File: src/rtl/pipeline_hazard_ctrl_if.sv
// Pipeline hazard controller bus: hazard-relevant fields from ID/EX/MEM
// flowing in, and the per-stage write/flush controls flowing back out.
interface pipeline_hazard_ctrl_if #(
  parameter int REG_AW = 3,
  parameter int CNT_W  = 16
);
  logic [REG_AW-1:0] id_rs1;
  logic [REG_AW-1:0] id_rs2;
  logic              id_use_rs1;
  logic              id_use_rs2;
  logic              ex_mem_read;
  logic [REG_AW-1:0] ex_rd;
  logic              ex_branch_taken;
  logic              ex_mc_start;
  logic              mem_busy;
  logic              pc_write;
  logic              IF_IDwrite;
  logic              if_id_flush;
  logic              id_ex_write;
  logic              id_ex_bubble;
  logic              ex_mem_bubble;
  logic [CNT_W-1:0]  stall_cycles;

  // Core datapath side: supplies pipeline status, consumes controls.
  modport master (
    output id_rs1, id_rs2, id_use_rs1, id_use_rs2,
    output ex_mem_read, ex_rd, ex_branch_taken, ex_mc_start, mem_busy,
    input  pc_write, IF_IDwrite, if_id_flush, id_ex_write,
    input  id_ex_bubble, ex_mem_bubble, stall_cycles
  );

  // Controller side.
  modport slave (
    input  id_rs1, id_rs2, id_use_rs1, id_use_rs2,
    input  ex_mem_read, ex_rd, ex_branch_taken, ex_mc_start, mem_busy,
    output pc_write, IF_IDwrite, if_id_flush, id_ex_write,
    output id_ex_bubble, ex_mem_bubble, stall_cycles
  );
endinterface

File: src/rtl/pipeline_hazard_ctrl.sv
// Central pipeline sequencer: decides every cycle whether the 5-stage pipe
// advances, stalls, freezes or flushes. Controls are combinational so they
// act in the cycle the hazard is seen; only state and the stall counter
// are registered.
module pipeline_hazard_ctrl #(
  parameter int REG_AW = 3,
  parameter int MC_LAT = 4,
  parameter int CNT_W  = 16
) (
  input logic                  clk,
  input logic                  rst,
  pipeline_hazard_ctrl_if.slave bus
);
  localparam int MC_W = $clog2(MC_LAT);
  localparam logic [MC_W-1:0]   MC_LOAD = MC_W'(MC_LAT - 2);
  localparam logic [REG_AW-1:0] R_ZERO  = '0;

  typedef enum logic {RUN, MC_WAIT} state_t;

  state_t            state_reg, state_next;
  logic [MC_W-1:0]   mc_cnt_reg, mc_cnt_next;
  logic [CNT_W-1:0]  stall_reg;
  logic              load_use;
  logic              pc_write, if_id_write, id_ex_write;
  logic              if_id_flush, id_ex_bubble, ex_mem_bubble;

  // Load-use hazard: the loaded register is needed by ID next cycle.
  // r0 is hard-wired zero, so a load "into" r0 never creates a dependency.
  always_comb begin
    load_use = bus.ex_mem_read && (bus.ex_rd != R_ZERO) &&
               ((bus.id_use_rs1 && (bus.id_rs1 == bus.ex_rd)) ||
                (bus.id_use_rs2 && (bus.id_rs2 == bus.ex_rd)));
  end

  // State register, multi-cycle down-counter and saturating stall counter.
  always_ff @(posedge clk) begin
    if (rst) begin
      state_reg  <= RUN;
      mc_cnt_reg <= '0;
      stall_reg  <= '0;
    end else begin
      state_reg  <= state_next;
      mc_cnt_reg <= mc_cnt_next;
      if (!pc_write && (stall_reg != {CNT_W{1'b1}}))
        stall_reg <= stall_reg + CNT_W'(1);
    end
  end

  // Next state: a frozen pipe cannot launch a multi-cycle op nor retire one,
  // but the op's own latency keeps elapsing underneath the freeze.
  always_comb begin
    state_next  = state_reg;
    mc_cnt_next = mc_cnt_reg;
    case (state_reg)
      RUN: begin
        if (!bus.mem_busy && bus.ex_mc_start) begin
          state_next  = MC_WAIT;
          mc_cnt_next = MC_LOAD;
        end
      end
      MC_WAIT: begin
        if (mc_cnt_reg != '0)
          mc_cnt_next = mc_cnt_reg - MC_W'(1);
        else if (!bus.mem_busy)
          state_next = RUN;
      end
      default: begin
        state_next  = RUN;
        mc_cnt_next = '0;
      end
    endcase
  end

  // Pipeline controls in priority order: reset, freeze, multi-cycle,
  // branch flush, load-use. A taken branch squashes ID anyway, so it wins
  // over a load-use stall on the same instruction.
  always_comb begin
    pc_write      = 1'b1;
    if_id_write   = 1'b1;
    id_ex_write   = 1'b1;
    if_id_flush   = 1'b0;
    id_ex_bubble  = 1'b0;
    ex_mem_bubble = 1'b0;
    if (rst) begin
      pc_write      = 1'b0;
      if_id_write   = 1'b0;
      id_ex_write   = 1'b0;
      if_id_flush   = 1'b1;
      id_ex_bubble  = 1'b1;
      ex_mem_bubble = 1'b1;
    end else if (bus.mem_busy) begin
      pc_write    = 1'b0;
      if_id_write = 1'b0;
      id_ex_write = 1'b0;
    end else if ((state_reg == MC_WAIT && mc_cnt_reg != '0) ||
                 (state_reg == RUN && bus.ex_mc_start)) begin
      pc_write      = 1'b0;
      if_id_write   = 1'b0;
      id_ex_write   = 1'b0;
      ex_mem_bubble = 1'b1;
    end else if (state_reg == RUN && bus.ex_branch_taken) begin
      if_id_flush  = 1'b1;
      id_ex_bubble = 1'b1;
    end else if (state_reg == RUN && load_use) begin
      pc_write     = 1'b0;
      if_id_write  = 1'b0;
      id_ex_bubble = 1'b1;
    end
  end

  // Drive the bus from the local control terms.
  always_comb begin
    bus.pc_write      = pc_write;
    bus.IF_IDwrite    = if_id_write;
    bus.id_ex_write   = id_ex_write;
    bus.if_id_flush   = if_id_flush;
    bus.id_ex_bubble  = id_ex_bubble;
    bus.ex_mem_bubble = ex_mem_bubble;
    bus.stall_cycles  = stall_reg;
  end
endmodule
File: src/flat_wrapper.sv
// flat-port wrapper written by rule: the top's interface ports become plain ports
module pipeline_hazard_ctrl_flat 
#(
  parameter int REG_AW = 3,
  parameter int MC_LAT = 4,
  parameter int CNT_W  = 16
)
  (clk, rst, bus_id_rs1, bus_id_rs2, bus_id_use_rs1, bus_id_use_rs2, bus_ex_mem_read, bus_ex_rd, bus_ex_branch_taken, bus_ex_mc_start, bus_mem_busy, bus_pc_write, bus_IF_IDwrite, bus_if_id_flush, bus_id_ex_write, bus_id_ex_bubble, bus_ex_mem_bubble, bus_stall_cycles);
  pipeline_hazard_ctrl_if #(.REG_AW(REG_AW), .CNT_W(CNT_W)) bus_i ();
  input logic clk;
  input logic rst;
  input wire logic [$bits(bus_i.id_rs1)-1:0] bus_id_rs1;
  input wire logic [$bits(bus_i.id_rs2)-1:0] bus_id_rs2;
  input wire logic [$bits(bus_i.id_use_rs1)-1:0] bus_id_use_rs1;
  input wire logic [$bits(bus_i.id_use_rs2)-1:0] bus_id_use_rs2;
  input wire logic [$bits(bus_i.ex_mem_read)-1:0] bus_ex_mem_read;
  input wire logic [$bits(bus_i.ex_rd)-1:0] bus_ex_rd;
  input wire logic [$bits(bus_i.ex_branch_taken)-1:0] bus_ex_branch_taken;
  input wire logic [$bits(bus_i.ex_mc_start)-1:0] bus_ex_mc_start;
  input wire logic [$bits(bus_i.mem_busy)-1:0] bus_mem_busy;
  output wire logic [$bits(bus_i.pc_write)-1:0] bus_pc_write;
  output wire logic [$bits(bus_i.IF_IDwrite)-1:0] bus_IF_IDwrite;
  output wire logic [$bits(bus_i.if_id_flush)-1:0] bus_if_id_flush;
  output wire logic [$bits(bus_i.id_ex_write)-1:0] bus_id_ex_write;
  output wire logic [$bits(bus_i.id_ex_bubble)-1:0] bus_id_ex_bubble;
  output wire logic [$bits(bus_i.ex_mem_bubble)-1:0] bus_ex_mem_bubble;
  output wire logic [$bits(bus_i.stall_cycles)-1:0] bus_stall_cycles;
  assign bus_i.id_rs1 = bus_id_rs1;
  assign bus_i.id_rs2 = bus_id_rs2;
  assign bus_i.id_use_rs1 = bus_id_use_rs1;
  assign bus_i.id_use_rs2 = bus_id_use_rs2;
  assign bus_i.ex_mem_read = bus_ex_mem_read;
  assign bus_i.ex_rd = bus_ex_rd;
  assign bus_i.ex_branch_taken = bus_ex_branch_taken;
  assign bus_i.ex_mc_start = bus_ex_mc_start;
  assign bus_i.mem_busy = bus_mem_busy;
  assign bus_pc_write = bus_i.pc_write;
  assign bus_IF_IDwrite = bus_i.IF_IDwrite;
  assign bus_if_id_flush = bus_i.if_id_flush;
  assign bus_id_ex_write = bus_i.id_ex_write;
  assign bus_id_ex_bubble = bus_i.id_ex_bubble;
  assign bus_ex_mem_bubble = bus_i.ex_mem_bubble;
  assign bus_stall_cycles = bus_i.stall_cycles;
  pipeline_hazard_ctrl #(.REG_AW(REG_AW), .MC_LAT(MC_LAT), .CNT_W(CNT_W)) u_core (.clk(clk), .rst(rst), .bus(bus_i));
endmodule
File: config.mk
export PLATFORM = ihp-sg13g2
export DESIGN_NAME = pipeline_hazard_ctrl_flat
export DESIGN_NICKNAME = d
export VERILOG_FILES = /design/src/rtl/pipeline_hazard_ctrl_if.sv /design/src/rtl/pipeline_hazard_ctrl.sv /design/src/flat_wrapper.sv
export SDC_FILE = /design/constraint.sdc
export NUM_CORES = 1
export LEC_CHECK = 0
export BUFFER_PORTS_ARGS = -buffer_cell sg13g2_buf_2
export CORE_MARGIN = 20
export CORE_UTILIZATION = 59
export CTS_BUF_LIST = sg13g2_buf_2
export CTS_CLUSTER_SIZE = 7
export DETAILED_ROUTE_END_ITERATION = 6
export GPL_TIMING_DRIVEN = 0
export MAX_ROUTING_LAYER = Metal4
export PLACE_DENSITY = 0.92
export SETUP_SLACK_MARGIN = 0.5
export SYNTH_ARGS = -nofsm -noshare
export SYNTH_HDL_FRONTEND = slang
export SYNTH_SLANG_ARGS = --single-unit
File: constraint.sdc
create_clock -name clk -period 2.7 [get_ports clk]
set_input_delay 0.54 -clock clk [delete_from_list [all_inputs] [get_ports clk]]
set_output_delay 0.54 -clock clk [all_outputs]
set_load 0.01 [all_outputs]
# [Word level (Yosys, flattened, before mapping)]
# Cells that the tools add are included.
[totals] ff_bits=19 out_inout_bits=22 word_cells=55
[op_classes] add_sub_neg=2 n_eq_ne=5 muxes=27 n_bitwise=1 reduce_logical=17
[op_table] op="2-to-1 mux 1 bit" count=23
[op_table] op="adder 16 x 1 -> 16 bit, second input constant" count=1
[op_table] op="!= test 16 bit, second input constant" count=1
[op_table] op="logical AND 1 bit" count=10
[op_table] op="equality test 3 bit" count=2
[op_table] op="2-to-1 mux 2 bit" count=2
[op_table] op="one-hot mux 2 bit (2 select lines)" count=1
[op_table] op="nonzero test 3 bit" count=1
[op_table] op="logical NOT 1 bit" count=2
[op_table] op="logical OR 1 bit" count=2
[op_table] op="!= test 2 x 1 -> 1 bit, second input constant" count=1
[op_table] op="!= test 2 bit, second input constant" count=1
[op_table] op="one-hot mux 1 bit (2 select lines)" count=1
[op_table] op="AND reduction 2 bit" count=1
[op_table] op="nonzero test 2 bit" count=1
[op_table] op="subtractor 2 x 1 -> 2 bit, second input constant" count=1
[op_table] op="inverter 1 bit" count=1

# [Logic depth before layout (Yosys ltp)]
# Gate-level depths: netlist of the first run.
[depth] word_depth=12 mapped_depth=8 mapped_depth_nobuf=5

# [Worst setup path after synthesis of the first run]
# No wires, ideal clock.
[synth_path] path_kind="input to output" start="input port bus_ex_rd[1]" end="output port bus_pc_write" arrival_ps=1287 required_ps=2160 setup_slack_ps=873 path_stages=7 path_cell_list="xnor2_1 -> nand4_1 -> a21o_1 -> buf_2 -> nand2_1 -> inv_1 -> buf_1"
[synth_via] elab_chain_len=10
[synth_lines] item="start, declared" line="flat_wrapper.sv:17" source="input wire logic [$bits(bus_i.ex_rd)-1:0] bus_ex_rd;"
[synth_lines] item="equality test 3 bit, on equally long branches" line="pipeline_hazard_ctrl.sv:31, pipeline_hazard_ctrl.sv:32"
[synth_lines] item="logical AND 1 bit, on equally long branches" line="pipeline_hazard_ctrl.sv:31, pipeline_hazard_ctrl.sv:32"
[synth_lines] item="logical OR 1 bit" line="pipeline_hazard_ctrl.sv:31" source="((bus.id_use_rs1 && (bus.id_rs1 == bus.ex_rd)) ||"
[synth_lines] item="logical AND 1 bit *" line="pipeline_hazard_ctrl.sv:30" source="load_use = bus.ex_mem_read && (bus.ex_rd != R_ZERO) &&"
[synth_lines] item="logical AND 1 bit *" line="pipeline_hazard_ctrl.sv:104" source="end else if (state_reg == RUN && load_use) begin"
[synth_lines] item="2-to-1 mux 1 bit * (5 in series)"
[synth_lines] item="end, declared" line="flat_wrapper.sv:21" source="output wire logic [$bits(bus_i.pc_write)-1:0] bus_pc_write;"
# Mark *: on every way between the ends. The rest lies on a longest branch, timed or not.

# [Worst setup path in the final report of the first run]
[layout_path] start="input port bus_mem_busy" end="output port bus_pc_write"
[layout_via] elab_chain_len=2
[layout_lines] item="start, declared" line="flat_wrapper.sv:20" source="input wire logic [$bits(bus_i.mem_busy)-1:0] bus_mem_busy;"
[layout_lines] item="2-to-1 mux 1 bit" line="pipeline_hazard_ctrl.sv:91" source="end else if (bus.mem_busy) begin"
[layout_lines] item="2-to-1 mux 1 bit" line="pipeline_hazard_ctrl.sv:84" source="if (rst) begin"
# Every way passes these cells.

==> impl_metrics.csv, run 1 <==
group,metric,value,unit
status,status,"complete, no violations",
setup_path,rr_worst_depth,6,
timing,tightestPinTransition,0.2245,ns
timing,fin_ws,0.6338,ns
timing,drv_fanout,0,
clock_tree,postCtsSetupBuffers,0,
final_layout,layout_commonest_cell,"buf_2",
setup_path,crit_chain,"buf_2 -> nor2_1 -> nand3_1 -> buf_2 -> buf_1 -> inv_2 -> nand2_2 -> inv_1 -> buf_1 -> buf_2",
timing,setup_viol,0,
pwr,powerDensity,191.1,nW/um2
timing,grt_setup_unrepaired,"no",
synth,syn_area,2350,um2
setup_path,cp-start-kind,"input pin",
min_path,hp-class,"reg -> reg",
setup_path,cp_data_required_time,2.16,ns
place,port-buffer-count,37,
detailed_routing,viasPerCell,6.196,
setup_path,crit_fanout,8,
setup_path,critPathMaxStageDelay,0.16,ns
timing,finalMaxSlewViolations,0,
final_layout,finalNonFillerCells,225,
setup_path,crit_type,"in -> out",
timing,hold_viol,0,
clock_tree,numCtsBuffers,5,
floorplan,fp.dieArea,10630,um2
global_routing,grt_pass1_vias,1322,
global_routing,antenna_found_initial,0,
floorplan,initial_core_util,0.6590,
floorplan,ioPinCount,39,
timing,min_period,2.066,ns
synth,ys_ff_latch,19,
synth,yosys.area_share.xor_xnor,0.03707,
detailed_routing,wl_per_cell,24.10,um
final_layout,layout_common_cells,"45 x buf_2, 19 x dfrbpq_1, 19 x tiehi, 14 x nor2_1",
job,max-cap-violations,0,
place,hpwl,4353,um
floorplan,tapCellCount,0,
floorplan,num_rows,15,
setup_path,r2r_slack,1.32,ns
clock_tree,htreeDepth,2,
global_routing,grt_use_total,0.1024,
global_routing,gr-total-overflow,0,
setup_path,slowest_stage,"buf_1",
detailed_routing,antenna_left,0,
timing,setup_tns,0,ns
final_layout,syn_to_final_growth,24.02,%
clock_tree,clk_latency,0.19,ns
clock_tree,clk_pin_slew,0.06,ns
final_layout,drive_gt1_frac,0.2178,
timing,clock_skew,0.005102,ns
synth,synthCells,158,
global_routing,grt_max_degree,9,
detailed_routing,dr.pass1.iters,4,
synth,synth_cell_types,28,
synth,yosysWarningCount,1,
place,post-place-ws,0.5936,ns
min_path,holdPathStages,2,
synth,muxShareOfSynthArea,0.07722,
synth,synth.avg_cell_area,14.87,um2
timing,slew_headroom,0.9105,
clock_tree,cts_tree,"built",
detailed_routing,route.detailed.drc,0,
floorplan,die_h,103.1,um
final_layout,nFillCells,165,
pwr,p_leak,53.86,nW
place,place.gp.congestion,0.6432,
setup_path,crit_arrival,1.53,ns
final_layout,nNetsFinal,243,
synth,synth_compound_gate_area_share,0.1537,
global_routing,grt_pass1_wl,8589,um
timing,whs,0.3478,ns
detailed_routing,vias,1394,
synth,synthSimpleGateAreaFrac,0.2842,
synth,ys_seq_area_frac,0.3961,
clock_tree,clock_sinks,19,
final_layout,largest_reg_flops,16,
clock_tree,cts_hold_buf,0,
timing,fin_crit_sh,0.7652,
floorplan,die_width,103.1,um
place,dpl.cell_count,219,
synth,synth_comb_area_leader,"simple AND/OR/NAND/NOR gates",
floorplan,core-area,3565,um2
detailed_routing,drtIter0Drc,114,
detailed_routing,routed_wl,5422,um
clock_tree,cts.path.max_buffers,2,
setup_path,cpMostUsedCell,"buf_2",
timing,timing.fmax,484.0,MHz
final_layout,n_antenna_cell,0,
setup_path,end_kind,"output port",
clock_tree,clock-root-buffer,"buf_2",
pwr,ir_worst_vdd,1488,uV
## cell type report
class,instances,area [um2],share of cell area
Buffer,8,63.50,0.02179
Clock buffer,5,45.36,0.01557
Clock inverter,1,5.443,0.001868
Inverter,9,50.80,0.01743
Multi-Input combinational cell,121,1301,0.4465
Sequential cell,19,930.8,0.3194
Tie cell,19,137.9,0.04732
Timing Repair Buffer,43,379.2,0.1301
## report_power, final
group | total, W | switching, W | internal, W
clock network | 0.000101 | 0.0000625 | 0.0000380
registers | 0.000393 | 0.00000676 | 0.000386
logic | 0.0000632 | 0.0000337 | 0.0000295
total | 0.000557 | 0.000103 | 0.000454
## timing repair
item,4_1_cts,5_1_grt
hold endpoints to repair,0,0
resized for setup,0,1
endpoints found under the setup margin,0,2
## critical path, delay by kind of cell
family / cells / cell delay, ns
buffers and inverters: 7 / 0.70
AND/OR/NAND/NOR: 3 / 0.29
## per-stage QoR
stage | instance area, um2 | power [W] | util
floorplan | 2480 | 0.0004349 | -
global placement | 2816 | 0.0004569 | 0.7898
detailed placement | 2859 | 0.0004618 | 0.8020
CTS | 2910 | 0.0005564 | 0.8163
global route | 2914 | 0.0005730 | 0.8173
finish | 2914 | 0.0005570 | 0.8173
## layer usage
layer,wire (um),global-route usage,vias to the layer above,part of all wire
Metal1,-,-,687,-
Metal2,3108,0.2195,639,0.57
Metal3,2003,0.09051,68,0.37
Metal4,310,0.001364,0,0.057
Metal5,0,-,-,0
## worst paths after layout
kind                                    from                          end
setup / recovery                bus_mem_busy                 bus_pc_write
hold / removal    u_core.bus.stall_cycles[5]   u_core.bus.stall_cycles[5]
setup reg to reg  u_core.bus.stall_cycles[1]  u_core.bus.stall_cycles[12]
hold reg to reg   u_core.bus.stall_cycles[5]   u_core.bus.stall_cycles[5]
## cell usage after synthesis
| master | n | area share |
|---|---|---|
| or2_1 | 2 | 0.0077 |
| o21ai_1 | 13 | 0.050 |
| buf_1 | 5 | 0.015 |
| nand4_1 | 9 | 0.042 |
| buf_2 | 3 | 0.012 |
| tiehi | 1 | 0.0031 |
| xnor2_1 | 6 | 0.037 |
| nor3_2 | 1 | 0.0069 |
| or4_1 | 1 | 0.0062 |
| inv_1 | 8 | 0.019 |
| nor2_1 | 14 | 0.043 |
| a221oi_1 | 5 | 0.031 |
| and2_1 | 7 | 0.027 |
| mux2_1 | 10 | 0.077 |
| a21o_1 | 3 | 0.016 |
| a21oi_1 | 13 | 0.050 |
| nand2b_1 | 3 | 0.012 |
| a21oi_2 | 1 | 0.0062 |
| nor2b_1 | 13 | 0.050 |
| or3_1 | 1 | 0.0054 |
| nand2_1 | 5 | 0.015 |
| dfrbpq_1 | 19 | 0.40 |
| nand3b_1 | 1 | 0.0054 |
| inv_2 | 1 | 0.0031 |
| and4_1 | 3 | 0.019 |
| and3_1 | 4 | 0.022 |
| nand3_1 | 4 | 0.015 |
| nor3_1 | 2 | 0.0077 |
## kinds of logic after synthesis
| family | count (synthesis) |
|---|---|
| AOI/OAI and AO/OA | 35 |
| xor gates and xnor gates | 6 |
| buffers and inverters | 17 |
| DFF | 19 |
| muxes | 10 |
| other | 1 |
| and+or+nand+nor | 70 |
No activity file was read; power rests on OpenSTA's default activity.
==> run 2: changes to the inputs <==
--- a/config.mk
+++ b/config.mk
@@ -7,13 +7,13 @@
 export LEC_CHECK = 0
 export BUFFER_PORTS_ARGS = -buffer_cell sg13g2_buf_2
 export CORE_MARGIN = 20
-export CORE_UTILIZATION = 59
+export CORE_UTILIZATION = 50
 export CTS_BUF_LIST = sg13g2_buf_2
 export CTS_CLUSTER_SIZE = 7
 export DETAILED_ROUTE_END_ITERATION = 6
 export GPL_TIMING_DRIVEN = 0
 export MAX_ROUTING_LAYER = Metal4
-export PLACE_DENSITY = 0.92
+export PLACE_DENSITY = 0.84
 export SETUP_SLACK_MARGIN = 0.5
 export SYNTH_ARGS = -nofsm -noshare
 export SYNTH_HDL_FRONTEND = slang
==> constraint.sdc (replaced) <==
create_clock -name clk -period 1.9 [get_ports clk]
set_input_delay 0.38 -clock clk [delete_from_list [all_inputs] [get_ports clk]]
set_output_delay 0.38 -clock clk [all_outputs]
set_load 0.01 [all_outputs]
==> run 2 against run 1 <==
Effect of this change:
- cell count rose by 8.9%
- die area increased by 11%
- setup slack got worse by 0.34 ns
- core utilization fell by 5.7 points
- flip-flop and latch count unchanged
- worst hold slack improved by 0.0019 ns
- routed wire length rose by 25%
- design area up 14%
- combinational power rose by 100%
- clock-buffer cell count is the same
==> impl_metrics.csv, run 2 (synthesis results as in run 1) <==
group,metric,value,unit
timing,finalMaxSlewViolations,0,
setup_path,crit_arrival,1.22,ns
final_layout,nNetsFinal,263,
timing,fin_crit_sh,0.8430,
detailed_routing,antenna_left,0,
place,post-place-ws,0.2204,ns
final_layout,nFillCells,179,
global_routing,grt_use_total,0.09600,
timing,setup_viol,0,
detailed_routing,vias,1574,
timing,hold_viol,0,
detailed_routing,dr.pass1.iters,4,
detailed_routing,maxUsedRoutingLayer,"Metal4",
setup_path,crit_type,"in -> out",
clock_tree,numCtsBuffers,5,
floorplan,num_rows,17,
global_routing,grt_pass1_wl,9072,um
timing,timing.fmax,624.3,MHz
timing,slew_headroom,0.9142,
global_routing,antenna_found_initial,0,
clock_tree,cts.path.max_buffers,2,
min_path,hp-class,"reg -> reg",
pwr,powerDensity,251.2,nW/um2
pwr,p_leak,93.29,nW
floorplan,die_width,108.6,um
place,hpwl,4281,um
clock_tree,clk_latency,0.20,ns
timing,clock_skew,0.01329,ns
setup_path,end_kind,"output port",
final_layout,largest_reg_flops,16,
final_layout,n_antenna_cell,0,
timing,drv_fanout,0,
detailed_routing,routed_wl,6751,um
timing,tightestPinTransition,0.2150,ns
detailed_routing,wl_per_cell,27.56,um
clock_tree,clock_sinks,19,
clock_tree,cts_tree,"built",
global_routing,grt_pass1_vias,1350,
detailed_routing,wl_metal2,3524,um
setup_path,cp-start-kind,"input pin",
timing,grt_setup_unrepaired,"yes",
final_layout,regArea,941.7,um2
clock_tree,htreeDepth,2,
pwr,ir_worst_vdd,1725,uV
final_layout,drive_gt1_frac,0.2735,
place,place_area,2881,um2
floorplan,fp.dieArea,11780,um2
detailed_routing,wl_metal3,2382,um
place,dpl.cell_count,219,
timing,min_period,1.602,ns
floorplan,initial_core_util,0.5365,
final_layout,finalNonFillerCells,245,
final_layout,syn_to_final_growth,41.78,%
detailed_routing,viasPerCell,6.424,
detailed_routing,wl_metal4,843,um
job,max-cap-violations,0,
detailed_routing,drtIter0Drc,156,
setup_path,crit_fanout,3,
floorplan,core-area,4380,um2
final_layout,final_area,3331,um2
global_routing,grt_max_degree,9,
clock_tree,clock-root-buffer,"buf_2",
place,place.gp.congestion,0.6388,
detailed_routing,route.detailed.drc,0,
global_routing,gr-total-overflow,0,
timing,setup_tns,0,ns
place,port-buffer-count,37,
floorplan,ioPinCount,39,
setup_path,cp_data_required_time,1.52,ns
floorplan,die_h,108.6,um
final_layout,multiInputGateArea,1323,um2
final_layout,layout_commonest_cell,"buf_2",
timing,fin_ws,0.2982,ns
floorplan,tapCellCount,0,
status,status,"complete, no violations",
final_layout,layout_common_cells,"40 x buf_2, 25 x buf_1, 19 x tiehi",
clock_tree,clk_pin_slew,0.06,ns
## run 2: cell types whose count changed in the layout (fill, tap and decap cells not counted), moves of 2 or more
cell,delta
buf_1,+14
buf_16,+3
buf_2,-5
buf_8,+7
dfrbpq_1,-6
dfrbpq_2,+6
nor2_1,-2
nor2_2,+2
## run 2: worst max-delay path: stages
cell and delay [ns]:
buf_16 0.06, nor3_1 0.19, or3_1 0.15, a21o_1 0.11, buf_8 0.08, nand2_2 0.07
inv_2 0.05, buf_8 0.07, buf_8 0.06
## run 2: where the power goes
part,switching [W],internal [W]
Combinational,0.0000590,0.0000687
Clock,0.0000938,0.0000542
Sequential,0.00000965,0.000551
Total,0.000163,0.000674
## run 2: through the flow
stage,hold WS [ns],total power (W),utilization
2_1_floorplan,0.3085,0.0006193,-
3_3_place_gp,0.3191,0.0006502,0.6479
3_5_place_dp,0.3235,0.0006574,0.6578
4_1_cts,0.3417,0.0008124,0.7167
5_1_grt,0.3652,0.0008621,0.7606
6_report,0.3497,0.0008367,0.7606
## run 2: worst paths after layout
| kind | start | endpoint | slack, ns | cells past startpoint |
|---|---|---|---|---|
| worst max-delay path | bus_ex_rd[2] | bus_pc_write | 0.30 | 9 |
| worst min-delay path | u_core.bus.stall_cycles[5] | u_core.bus.stall_cycles[5] | 0.35 | 2 |
| worst max register to register | u_core.state_reg | u_core.bus.stall_cycles[8] | 0.48 | 7 |
| worst min register to register | u_core.bus.stall_cycles[5] | u_core.bus.stall_cycles[5] | 0.35 | 2 |
## run 2: layout make-up
type                       instances  area share
clock buffer                       5     0.01362
tie                               19     0.04139
inverter                           9     0.01906
sequential                        19      0.2827
clock inverter                     1    0.001634
timing repair buffer              63      0.2157
multi-input combinational        121      0.3971
buffer                             8     0.02887
## run 2: timing repair
item / in CTS / in global routing
setup buffers: 10 / 10
gates resized for setup: 16 / 13
pin swaps: 9 / 11
hold buffers: 0 / 0
endpoints found under the setup margin: 4 / 15
## run 2: routing by layer
layer,global-route usage,up-vias
Metal5,-,-
Metal4,0.004854,0
Metal3,0.08423,118
Metal2,0.2031,722
Metal1,-,734
==> run 3: changes to the inputs <==
--- a/config.mk
+++ b/config.mk
@@ -7,13 +7,13 @@
 export LEC_CHECK = 0
 export BUFFER_PORTS_ARGS = -buffer_cell sg13g2_buf_2
 export CORE_MARGIN = 20
-export CORE_UTILIZATION = 50
+export CORE_UTILIZATION = 55
 export CTS_BUF_LIST = sg13g2_buf_2
 export CTS_CLUSTER_SIZE = 7
 export DETAILED_ROUTE_END_ITERATION = 6
 export GPL_TIMING_DRIVEN = 0
 export MAX_ROUTING_LAYER = Metal4
-export PLACE_DENSITY = 0.84
+export PLACE_DENSITY = 0.87
 export SETUP_SLACK_MARGIN = 0.5
 export SYNTH_ARGS = -nofsm -noshare
 export SYNTH_HDL_FRONTEND = slang
==> constraint.sdc (replaced) <==
create_clock -name clk -period 1.6 [get_ports clk]
set_input_delay 0.32 -clock clk [delete_from_list [all_inputs] [get_ports clk]]
set_output_delay 0.32 -clock clk [all_outputs]
set_load 0.01 [all_outputs]
==> run 3 against run 2 <==
Effect of this change:
- flip-flop and latch count unchanged
- via count rose by 32%
- design area rose by 13%
- die area shrank 5.8%
- sequential power increased by 17%
- critical path depth decreased by 1
- sequential share of layout area down 3.0 points
- clock-buffer cell count increased by 2
- register-to-register slack lost 0.41 ns
- clock power is 52% higher
- largest power group unchanged
==> impl_metrics.csv, run 3 (synthesis results as in run 1) <==
group,metric,value,unit
timing,grt_setup_unrepaired,"yes",
global_routing,grt_pass1_vias,1581,
final_layout,multiInputGateArea,1332,um2
detailed_routing,wl_metal2,4294,um
min_path,hp-class,"reg -> reg",
place,port-buffer-count,37,
clock_tree,clk_latency,0.22,ns
detailed_routing,routed_wl,9816,um
pwr,p_total,0.001093,W
setup_path,cp-start-kind,"register",
final_layout,layout_common_cells,"52 x buf_1, 47 x buf_2, 19 x tiehi",
place,place.gp.congestion,0.6319,
detailed_routing,drtIter0Drc,388,
timing,timing.fmax,630.5,MHz
global_routing,gr-total-overflow,0,
floorplan,num_rows,16,
timing,tightestPinTransition,0.2323,ns
place,place_area,2896,um2
final_layout,n_antenna_cell,0,
global_routing,antenna_found_initial,0,
setup_path,end_kind,"output port",
place,hpwl,4136,um
final_layout,nFillCells,63,
floorplan,fp.dieArea,11100,um2
detailed_routing,wl_metal4,2044,um
clock_tree,clock-root-buffer,"buf_2",
detailed_routing,wl_per_cell,34.44,um
timing,finalMaxSlewViolations,0,
clock_tree,htreeDepth,2,
status,status,"complete, no violations",
clock_tree,cts.path.max_buffers,2,
floorplan,die_h,105.4,um
clock_tree,numCtsBuffers,5,
clock_tree,clk_pin_slew,0.07,ns
place,post-place-ws,0.03162,ns
final_layout,syn_to_final_growth,59.69,%
final_layout,fin_util,0.9574,
detailed_routing,maxUsedRoutingLayer,"Metal4",
global_routing,grt_pass1_wl,10660,um
floorplan,tapCellCount,0,
timing,hold_viol,0,
final_layout,largest_reg_flops,16,
timing,drv_fanout,0,
timing,fin_crit_sh,0.9913,
setup_path,crit_fanout,4,
detailed_routing,dr.pass1.iters,5,
detailed_routing,route.detailed.drc,0,
final_layout,final_area,3752,um2
floorplan,initial_core_util,0.5995,
detailed_routing,wl_metal3,3477,um
final_layout,drive_gt1_frac,0.2982,
timing,clock_skew,0.02247,ns
global_routing,grt_max_degree,9,
pwr,powerDensity,291.2,nW/um2
timing,setup_tns,0,ns
detailed_routing,vias,2070,
timing,fin_ws,0.01386,ns
clock_tree,cts_tree,"built",
detailed_routing,antenna_left,0,
timing,min_period,1.586,ns
setup_path,cp_data_required_time,1.28,ns
clock_tree,clock_sinks,19,
floorplan,core-area,3919,um2
detailed_routing,viasPerCell,7.263,
pwr,ir_worst_vdd,2001,uV
job,max-cap-violations,0,
final_layout,nNetsFinal,301,
floorplan,ioPinCount,39,
timing,slew_headroom,0.9073,
pwr,p_leak,56.34,nW
setup_path,crit_type,"reg -> out",
floorplan,die_width,105.4,um
global_routing,grt_use_total,0.1259,
final_layout,regArea,948.9,um2
timing,setup_viol,0,
setup_path,crit_arrival,1.27,ns
final_layout,layout_commonest_cell,"buf_1",
==> run 3: path summary, 6_finish.rpt <==
| path | slack, ns | end | depth (start not counted) | start |
|---|---|---|---|---|
| worst max register to register | 0.07 | u_core.mc_cnt_reg[0] | 16 | u_core.state_reg |
| worst max-delay path | 0.01 | bus_id_ex_write | 8 | u_core.mc_cnt_reg[1] |
| worst min register to register | 0.37 | u_core.mc_cnt_reg[1] | 2 | u_core.mc_cnt_reg[1] |
| worst min-delay path | 0.37 | u_core.mc_cnt_reg[1] | 2 | u_core.mc_cnt_reg[1] |
==> run 3: what timing repair did <==
item | 4_1_cts | 5_1_grt
hold endpoints to repair | 0 | 0
resized for setup | 25 | 19
pin swaps | 20 | 5
hold buffers | 0 | 0
setup buffers | 38 | 20
endpoints found under the setup margin | 22 | 22
cloned | 0 | 0
==> run 3: worst max-delay path, stage by stage, from the launching register on <==
cell,delay (ns)
dfrbpq_1,0.23
o21ai_1,0.17
nand3_1,0.12
buf_2,0.12
buf_8,0.09
inv_8,0.02
buf_1,0.13
buf_16,0.11
buf_8,0.07
==> run 3: layout make-up <==
cell class / count / share of cell area
Multi-Input combinational cell: 121 / 0.3549
Timing Repair Buffer: 101 / 0.2940
Sequential cell: 19 / 0.2529
Tie cell: 19 / 0.03675
Buffer: 8 / 0.02515
Inverter: 9 / 0.01789
Clock buffer: 7 / 0.01692
Clock inverter: 1 / 0.001451
==> run 3: report_power, final <==
group	internal [W]	switching (W)
Sequential	0.000652	0.00000667
Combinational	0.000105	0.000104
Clock	0.0000883	0.000137
Total	0.000846	0.000247
==> run 3: per-layer routing <==
layer / vias up / global-route usage
Metal4: 0 / 0.009400
Metal3: 323 / 0.1112
Metal5: - / -
Metal2: 944 / 0.2623
Metal1: 803 / -
==> run 3: through the flow <==
stage	hold slack, ns	std cells
after CTS	0.3555	265
after floorplan	0.3085	176
after detailed placement	0.3256	219
final	0.3749	285
after global placement	0.3120	213
after global routing	0.3983	285
